## src/rtl/sfq_and_driver_if.sv

```systemverilog
// Bundle between the SFQ AND-cell driver and its host: operand handshake,
// toggle-encoded pulse lines to/from the cell, the result strobe and FSM debug state.
//
// Handshake: an operand pair transfers on the rising clk edge where in_valid
// and in_ready are both 1. in_a/in_b are only sampled on that edge. in_ready never
// depends combinationally on in_valid. res_valid is a one-cycle strobe with no backpressure.
interface sfq_and_driver_if;
    logic       in_valid;
    logic       in_ready;
    logic       in_a;
    logic       in_b;
    logic       pa;
    logic       pb;
    logic       pclk;
    logic       pout;
    logic       res_valid;
    logic       res_out;
    logic       res_err;
    logic       busy;
    logic [3:0] dbg_state;

    modport master (
        output in_valid, in_a, in_b, pout,
        input  in_ready, pa, pb, pclk, res_valid, res_out, res_err, busy, dbg_state
    );

    modport slave (
        input  in_valid, in_a, in_b, pout,
        output in_ready, pa, pb, pclk, res_valid, res_out, res_err, busy, dbg_state
    );
endinterface

```

## src/rtl/sfq_and_driver.sv

```systemverilog
// Stimulus driver for a pulse-encoded clocked SFQ AND cell: emits a/b/clk toggles
// on a fixed schedule, then counts synchronised out toggles and reports the result.
module sfq_and_driver #(
    parameter int SEP_CYCLES     = 4,
    parameter int TIMEOUT_CYCLES = 8,
    parameter int INIT_CYCLES    = 8
) (
    input logic            clk,
    input logic            rst_n,
    sfq_and_driver_if.slave bus
);
    typedef enum logic [3:0] {
        S_INIT, S_IDLE, S_SEND_A, S_GAP_A, S_SEND_B,
        S_GAP_B, S_SEND_CLK, S_WAIT, S_REPORT
    } state_t;

    localparam int MAX_AB = (SEP_CYCLES > TIMEOUT_CYCLES) ? SEP_CYCLES : TIMEOUT_CYCLES;
    localparam int MAX_C  = (MAX_AB > INIT_CYCLES) ? MAX_AB : INIT_CYCLES;
    localparam int TW     = $clog2(MAX_C + 1);

    state_t        state_q, state_d;
    logic [TW-1:0] tmr_q, tmr_d;
    logic          a_q, a_d, b_q, b_d;
    logic          pa_q, pa_d, pb_q, pb_d, pclk_q, pclk_d;
    logic          sync1_q, sync1_d, sync2_q, sync2_d, prev_q, prev_d;
    logic [1:0]    cnt_q, cnt_d;
    logic          stray_q, stray_d;
    logic          in_ready_q, in_ready_d;
    logic          res_valid_q, res_valid_d;
    logic          res_out_q, res_out_d;
    logic          res_err_q, res_err_d;
    logic          busy_q, busy_d;
    logic          edge_det;

    // One edge of the synchronised out line is one cell pulse.
    assign edge_det = sync2_q ^ prev_q;

    always_comb begin
        state_d     = state_q;
        tmr_d       = tmr_q;
        a_d         = a_q;
        b_d         = b_q;
        pa_d        = pa_q;
        pb_d        = pb_q;
        pclk_d      = pclk_q;
        sync1_d     = bus.pout;
        sync2_d     = sync1_q;
        prev_d      = sync2_q;
        cnt_d       = cnt_q;
        stray_d     = stray_q | edge_det;
        res_valid_d = 1'b0;
        res_out_d   = 1'b0;
        res_err_d   = 1'b0;

        case (state_q)
            S_INIT: begin
                if (tmr_q == TW'(INIT_CYCLES - 1)) begin
                    state_d = S_IDLE;
                    tmr_d   = '0;
                end else begin
                    tmr_d = tmr_q + 1'b1;
                end
            end
            S_IDLE: begin
                if (bus.in_valid && in_ready_q) begin
                    a_d     = bus.in_a;
                    b_d     = bus.in_b;
                    state_d = S_SEND_A;
                end
            end
            S_SEND_A: begin
                pa_d    = pa_q ^ a_q;
                tmr_d   = '0;
                state_d = (SEP_CYCLES > 1) ? S_GAP_A : S_SEND_B;
            end
            S_GAP_A: begin
                if (tmr_q == TW'(SEP_CYCLES - 2)) begin
                    state_d = S_SEND_B;
                    tmr_d   = '0;
                end else begin
                    tmr_d = tmr_q + 1'b1;
                end
            end
            S_SEND_B: begin
                pb_d    = pb_q ^ b_q;
                tmr_d   = '0;
                state_d = (SEP_CYCLES > 1) ? S_GAP_B : S_SEND_CLK;
            end
            S_GAP_B: begin
                if (tmr_q == TW'(SEP_CYCLES - 2)) begin
                    state_d = S_SEND_CLK;
                    tmr_d   = '0;
                end else begin
                    tmr_d = tmr_q + 1'b1;
                end
            end
            S_SEND_CLK: begin
                pclk_d  = ~pclk_q;
                tmr_d   = '0;
                cnt_d   = '0;
                state_d = S_WAIT;
            end
            S_WAIT: begin
                // Edges inside the window are the cell's answer, not strays.
                stray_d = stray_q;
                if (edge_det && (cnt_q != 2'd3)) cnt_d = cnt_q + 2'd1;
                if (tmr_q == TW'(TIMEOUT_CYCLES - 1)) begin
                    state_d = S_REPORT;
                    tmr_d   = '0;
                end else begin
                    tmr_d = tmr_q + 1'b1;
                end
            end
            S_REPORT: begin
                res_valid_d = 1'b1;
                res_out_d   = (cnt_q != 2'd0);
                res_err_d   = (cnt_q != {1'b0, a_q & b_q}) | cnt_q[1] | stray_q;
                stray_d     = edge_det;
                state_d     = S_IDLE;
            end
            default: state_d = S_INIT;
        endcase

        in_ready_d = (state_d == S_IDLE);
        busy_d     = !((state_d == S_INIT) || (state_d == S_IDLE));
    end

    always_ff @(posedge clk or negedge rst_n) begin
        if (!rst_n) begin
            state_q     <= S_INIT;
            tmr_q       <= '0;
            a_q         <= 1'b0;
            b_q         <= 1'b0;
            pa_q        <= 1'b0;
            pb_q        <= 1'b0;
            pclk_q      <= 1'b0;
            sync1_q     <= 1'b0;
            sync2_q     <= 1'b0;
            prev_q      <= 1'b0;
            cnt_q       <= '0;
            stray_q     <= 1'b0;
            in_ready_q  <= 1'b0;
            res_valid_q <= 1'b0;
            res_out_q   <= 1'b0;
            res_err_q   <= 1'b0;
            busy_q      <= 1'b0;
        end else begin
            state_q     <= state_d;
            tmr_q       <= tmr_d;
            a_q         <= a_d;
            b_q         <= b_d;
            pa_q        <= pa_d;
            pb_q        <= pb_d;
            pclk_q      <= pclk_d;
            sync1_q     <= sync1_d;
            sync2_q     <= sync2_d;
            prev_q      <= prev_d;
            cnt_q       <= cnt_d;
            stray_q     <= stray_d;
            in_ready_q  <= in_ready_d;
            res_valid_q <= res_valid_d;
            res_out_q   <= res_out_d;
            res_err_q   <= res_err_d;
            busy_q      <= busy_d;
        end
    end

    assign bus.in_ready  = in_ready_q;
    assign bus.pa        = pa_q;
    assign bus.pb        = pb_q;
    assign bus.pclk      = pclk_q;
    assign bus.res_valid = res_valid_q;
    assign bus.res_out   = res_out_q;
    assign bus.res_err   = res_err_q;
    assign bus.busy      = busy_q;
    assign bus.dbg_state = state_q;
endmodule

```

## src/flat_wrapper.sv

```systemverilog
// flat-port wrapper written by rule: the top's interface ports become plain ports
module sfq_and_driver_flat 
#(
    parameter int SEP_CYCLES     = 4,
    parameter int TIMEOUT_CYCLES = 8,
    parameter int INIT_CYCLES    = 8
)
  (clk, rst_n, bus_in_valid, bus_in_a, bus_in_b, bus_pout, bus_in_ready, bus_pa, bus_pb, bus_pclk, bus_res_valid, bus_res_out, bus_res_err, bus_busy, bus_dbg_state);
  sfq_and_driver_if bus_i ();
  input logic clk;
  input logic rst_n;
  input wire logic [$bits(bus_i.in_valid)-1:0] bus_in_valid;
  input wire logic [$bits(bus_i.in_a)-1:0] bus_in_a;
  input wire logic [$bits(bus_i.in_b)-1:0] bus_in_b;
  input wire logic [$bits(bus_i.pout)-1:0] bus_pout;
  output wire logic [$bits(bus_i.in_ready)-1:0] bus_in_ready;
  output wire logic [$bits(bus_i.pa)-1:0] bus_pa;
  output wire logic [$bits(bus_i.pb)-1:0] bus_pb;
  output wire logic [$bits(bus_i.pclk)-1:0] bus_pclk;
  output wire logic [$bits(bus_i.res_valid)-1:0] bus_res_valid;
  output wire logic [$bits(bus_i.res_out)-1:0] bus_res_out;
  output wire logic [$bits(bus_i.res_err)-1:0] bus_res_err;
  output wire logic [$bits(bus_i.busy)-1:0] bus_busy;
  output wire logic [$bits(bus_i.dbg_state)-1:0] bus_dbg_state;
  assign bus_i.in_valid = bus_in_valid;
  assign bus_i.in_a = bus_in_a;
  assign bus_i.in_b = bus_in_b;
  assign bus_i.pout = bus_pout;
  assign bus_in_ready = bus_i.in_ready;
  assign bus_pa = bus_i.pa;
  assign bus_pb = bus_i.pb;
  assign bus_pclk = bus_i.pclk;
  assign bus_res_valid = bus_i.res_valid;
  assign bus_res_out = bus_i.res_out;
  assign bus_res_err = bus_i.res_err;
  assign bus_busy = bus_i.busy;
  assign bus_dbg_state = bus_i.dbg_state;
  sfq_and_driver #(.SEP_CYCLES(SEP_CYCLES), .TIMEOUT_CYCLES(TIMEOUT_CYCLES), .INIT_CYCLES(INIT_CYCLES)) u_core (.clk(clk), .rst_n(rst_n), .bus(bus_i));
endmodule
```

## config.mk

```make
export PLATFORM = ihp-sg13g2
export DESIGN_NAME = sfq_and_driver_flat
export DESIGN_NICKNAME = d
export VERILOG_FILES = /design/src/rtl/sfq_and_driver_if.sv /design/src/rtl/sfq_and_driver.sv /design/src/flat_wrapper.sv
export SDC_FILE = /design/constraint.sdc
export NUM_CORES = 1
export LEC_CHECK = 0
export BUFFER_PORTS_ARGS = -buffer_cell sg13g2_buf_2
export CORE_AREA = 20 20 83 86
export CTS_BUF_LIST = sg13g2_buf_4 sg13g2_buf_8
export CTS_CLUSTER_DIAMETER = 80
export DETAILED_ROUTE_END_ITERATION = 12
export DIE_AREA = 0 0 103 106
export PLACE_DENSITY = 0.93
export RECOVER_POWER = 50
export SKIP_CTS_REPAIR_TIMING = 1
export SLEW_MARGIN = 20
export SYNTH_ARGS = -nofsm -noshare
export SYNTH_HDL_FRONTEND = slang
export SYNTH_SLANG_ARGS = --single-unit
```

## constraint.sdc

```tcl
create_clock -name clk -period 1.65 [get_ports clk]
set_input_delay 0.0825 -clock clk [delete_from_list [all_inputs] [get_ports clk]]
set_output_delay 0.0825 -clock clk [all_outputs]
set_load 0.01 [all_outputs]
```

==> impl_metrics.py <==
metrics = {
    "run_status": {
        "outcome": "complete, no violations",
    },
    "setup_path": {
        "r2r-start": "u_core.bus.dbg_state[0]$_DFF_PN0_",
        "path_buf_inv": 1,
        "r2r_cells": 4,
        "required_ps": 1730,
        "rrSetupSlack_ps": 570,
        "endpoint_kind": "flop",
        "cp_cell_sequence": "buf_2, nand2b_1, nor3_2, mux2_1",
        "cpMaxStageDelayCell": "dfrbpq_1",
        "max_stage_delay_ps": 270,
        "cp-startpoint": "u_core.bus.dbg_state[0]$_DFF_PN0_",
        "critical-path-top-delay-family": "simple AND/OR/NAND/NOR gates",
        "arrival_ps": 1160,
        "worstReg2RegEnd": "u_core.a_q$_DFFE_PN0P_",
        "cp_max_fo": 8,
        "worstSetupPathType": "reg -> reg",
        "cp-start-kind": "flop",
    },
    "floorplanning": {
        "boundaryPins": 18,
        "core_area_um2": 3770,
        "dieArea_um2": 10900,
        "n_tap_cell": 0,
        "die-width_um": 103,
        "num_rows": 16,
        "start_util_pct": 60.1,
        "die_h_um": 106,
    },
    "cts": {
        "cts.sinks": 24,
        "clkTransAtPathRegs_ps": 40,
        "root_buffer": "buf_4",
        "cts_max_path_buffers": 2,
        "tritoncts": "built",
        "cts_buffers": 5,
        "htree_levels": 2,
        "clkLatencyLatePin_ps": 190,
    },
    "timing": {
        "worst_slack_ps": 569,
        "fin_tns_setup_ps": 0,
        "drv_fanout": 0,
        "min_period_over_period_pct": 65.5,
        "worstMarginPinSlew_ps": 222,
        "drv_slew": 0,
        "rsz0062_at_grt": "false",
        "max_freq_mhz": 925,
        "min_period_ps": 1080,
        "finalClockSkew_ps": 1.90,
        "worst_hold_slack_ps": 83.3,
        "finalHoldViolCount": 0,
        "slew_headroom_pct": 91.1,
        "setup_viol": 0,
    },
    "logic_synthesis": {
        "synthCells": 129,
        "synth_top_area_cell": "dfrbpq_1",
        "synth_top_area_share_pct": 51.8,
        "syn_area_um2": 2270,
        "synth_ff_type": "dfrbpq_1",
        "synth_seq_cells": 24,
        "synthesis.nets": 135,
        "synth.distinct_cells": 30,
        "ys_warn_count": 1,
        "syn_avg_cell_area_um2": 17.6,
        "ys_seq_area_share_pct": 51.8,
        "synth_area_leaders": "dfrbpq_1 52%, a21oi_1 6.8%, o21ai_1 4.4%",
    },
    "grt": {
        "grt_pass1_vias": 1005,
        "grtUsageTotal_pct": 5.25,
        "grt_overflow": 0,
        "grt_pass1_wl_mm": 6.18,
        "grt_max_degree": 9,
        "antenna_found_initial": 0,
    },
    "routing": {
        "route.vias.total": 1038,
        "wl_per_cell_um": 23.9,
        "first_pass_iters": 4,
        "dr.first_iter.drc_count": 221,
        "drc": 0,
        "wl_mm": 3.73,
        "postRouteAntennaNets": 0,
        "viasPerCell": 6.65,
    },
    "hold_path": {
        "holdPathStages": 2,
        "hp-start": "bus_in_b",
        "hp-class": "in -> reg",
        "worstHoldEndpoint": "u_core.b_q$_DFFE_PN0P_",
    },
    "placement": {
        "hpwlAfterDp_mm": 2.95,
        "place_ws_ps": 605,
        "place.gp.congestion": 0.481,
        "io_buffer_count": 17,
        "dpl-instance-area_um2": 2400,
    },
    "pwr": {
        "ir_drop_uv": 6410,
        "total_leakage_power_nw": 97.0,
        "p_per_area_nw_per_um2": 838,
    },
    "cells_and_area": {
        "stdcell_area_um2": 2470,
        "syn_to_final_growth_pct": 8.79,
        "n_antenna_cell": 0,
        "drive_gt1_share_pct": 12.8,
        "layout.nets": 164,
    },
    "flow_run": {
        "cap_violations": 0,
    },
}
[through the flow]
stage	utilization, %	power (mW)	std cells
2_1_floorplan	-	1.70	129
3_3_place_gp	63.5	1.82	150
3_5_place_dp	63.5	1.86	150
4_1_cts	65.4	2.09	155
5_1_grt	65.4	2.20	156
6_report	65.4	2.07	156
[placed cells by master (no fill, tap or decap), types with 2 or more instances in the layout]
cell type  instances
dfrbpq_1          24
a21oi_1           17
buf_1             17
nor2_1            12
o21ai_1           11
buf_2              9
inv_1              7
a21o_1             6
xnor2_1            5
buf_4              5
and2_1             4
nand2b_1           4
nor4_1             4
nand3_1            3
nor2b_1            3
nor3_1             3
nand2_1            3
a221oi_1           2
nor3_2             2
nand4_1            2
xor2_1             2
mux2_1             2
[cells in the mapped netlist (all sizes together) (5+ instances only)]
| library cell | n |
|---|---|
| dfrbpq | 24 |
| a21oi | 18 |
| nor2 | 13 |
| o21ai | 11 |
| inv | 7 |
| a21o | 6 |
| buf | 5 |
| nor3 | 5 |
| xnor2 | 5 |
[cell families (layout without fill, tap and decap cells)]
| group | count (synthesis) | in the layout | synth area share (%) |
|---|---|---|---|
| muxes | 2 | 2 | 1.60 |
| buffers and inverters | 12 | 39 | 5.84 |
| and+or+nand+nor | 47 | 47 | 19.8 |
| AOI/OAI and AO/OA | 37 | 37 | 16.5 |
| xor gates and xnor gates | 7 | 7 | 4.48 |
| DFF | 24 | 24 | 51.8 |
[metal layers]
layer / track usage, % / vias up / wire, um
Metal1: - / 525 / -
Metal2: 14.6 / 462 / 1890
Metal3: 7.50 / 49 / 1590
Metal4: 0 / 2 / 229
Metal5: 0 / - / 15
[worst register-to-register path: cells and delay by family (launching register included)]
family / cells / stage delay [ps]
DFF: 1 / 270
buffers and inverters: 1 / 180
and+or+nand+nor: 2 / 320
muxes: 1 / 190
[power breakdown]
part	total [mW]	internal [mW]	switching [mW]
clock network	0.222	0.111	0.110
registers	1.16	1.04	0.115
logic	0.691	0.288	0.403
[cell type report]
cell class | instances | area [um^2]
fill | 173 | 1300
sequential | 24 | 1180
multi-input combinational | 93 | 962
timing repair buffer | 27 | 221
clock buffer | 5 | 72.6
inverter | 7 | 38.1
[worst max-delay path by stage]
stage | endpoint | slack, ps | cells after the start
floorplan | u_core.b_q$_DFFE_PN0P_ | 780 | 4
global placement | u_core.a_q$_DFFE_PN0P_ | 670 | 4
detailed placement | u_core.a_q$_DFFE_PN0P_ | 600 | 4
CTS | u_core.a_q$_DFFE_PN0P_ | 600 | 4
global route | u_core.a_q$_DFFE_PN0P_ | 500 | 4
finish | u_core.a_q$_DFFE_PN0P_ | 570 | 4
(Power assumes the default switching activity.)
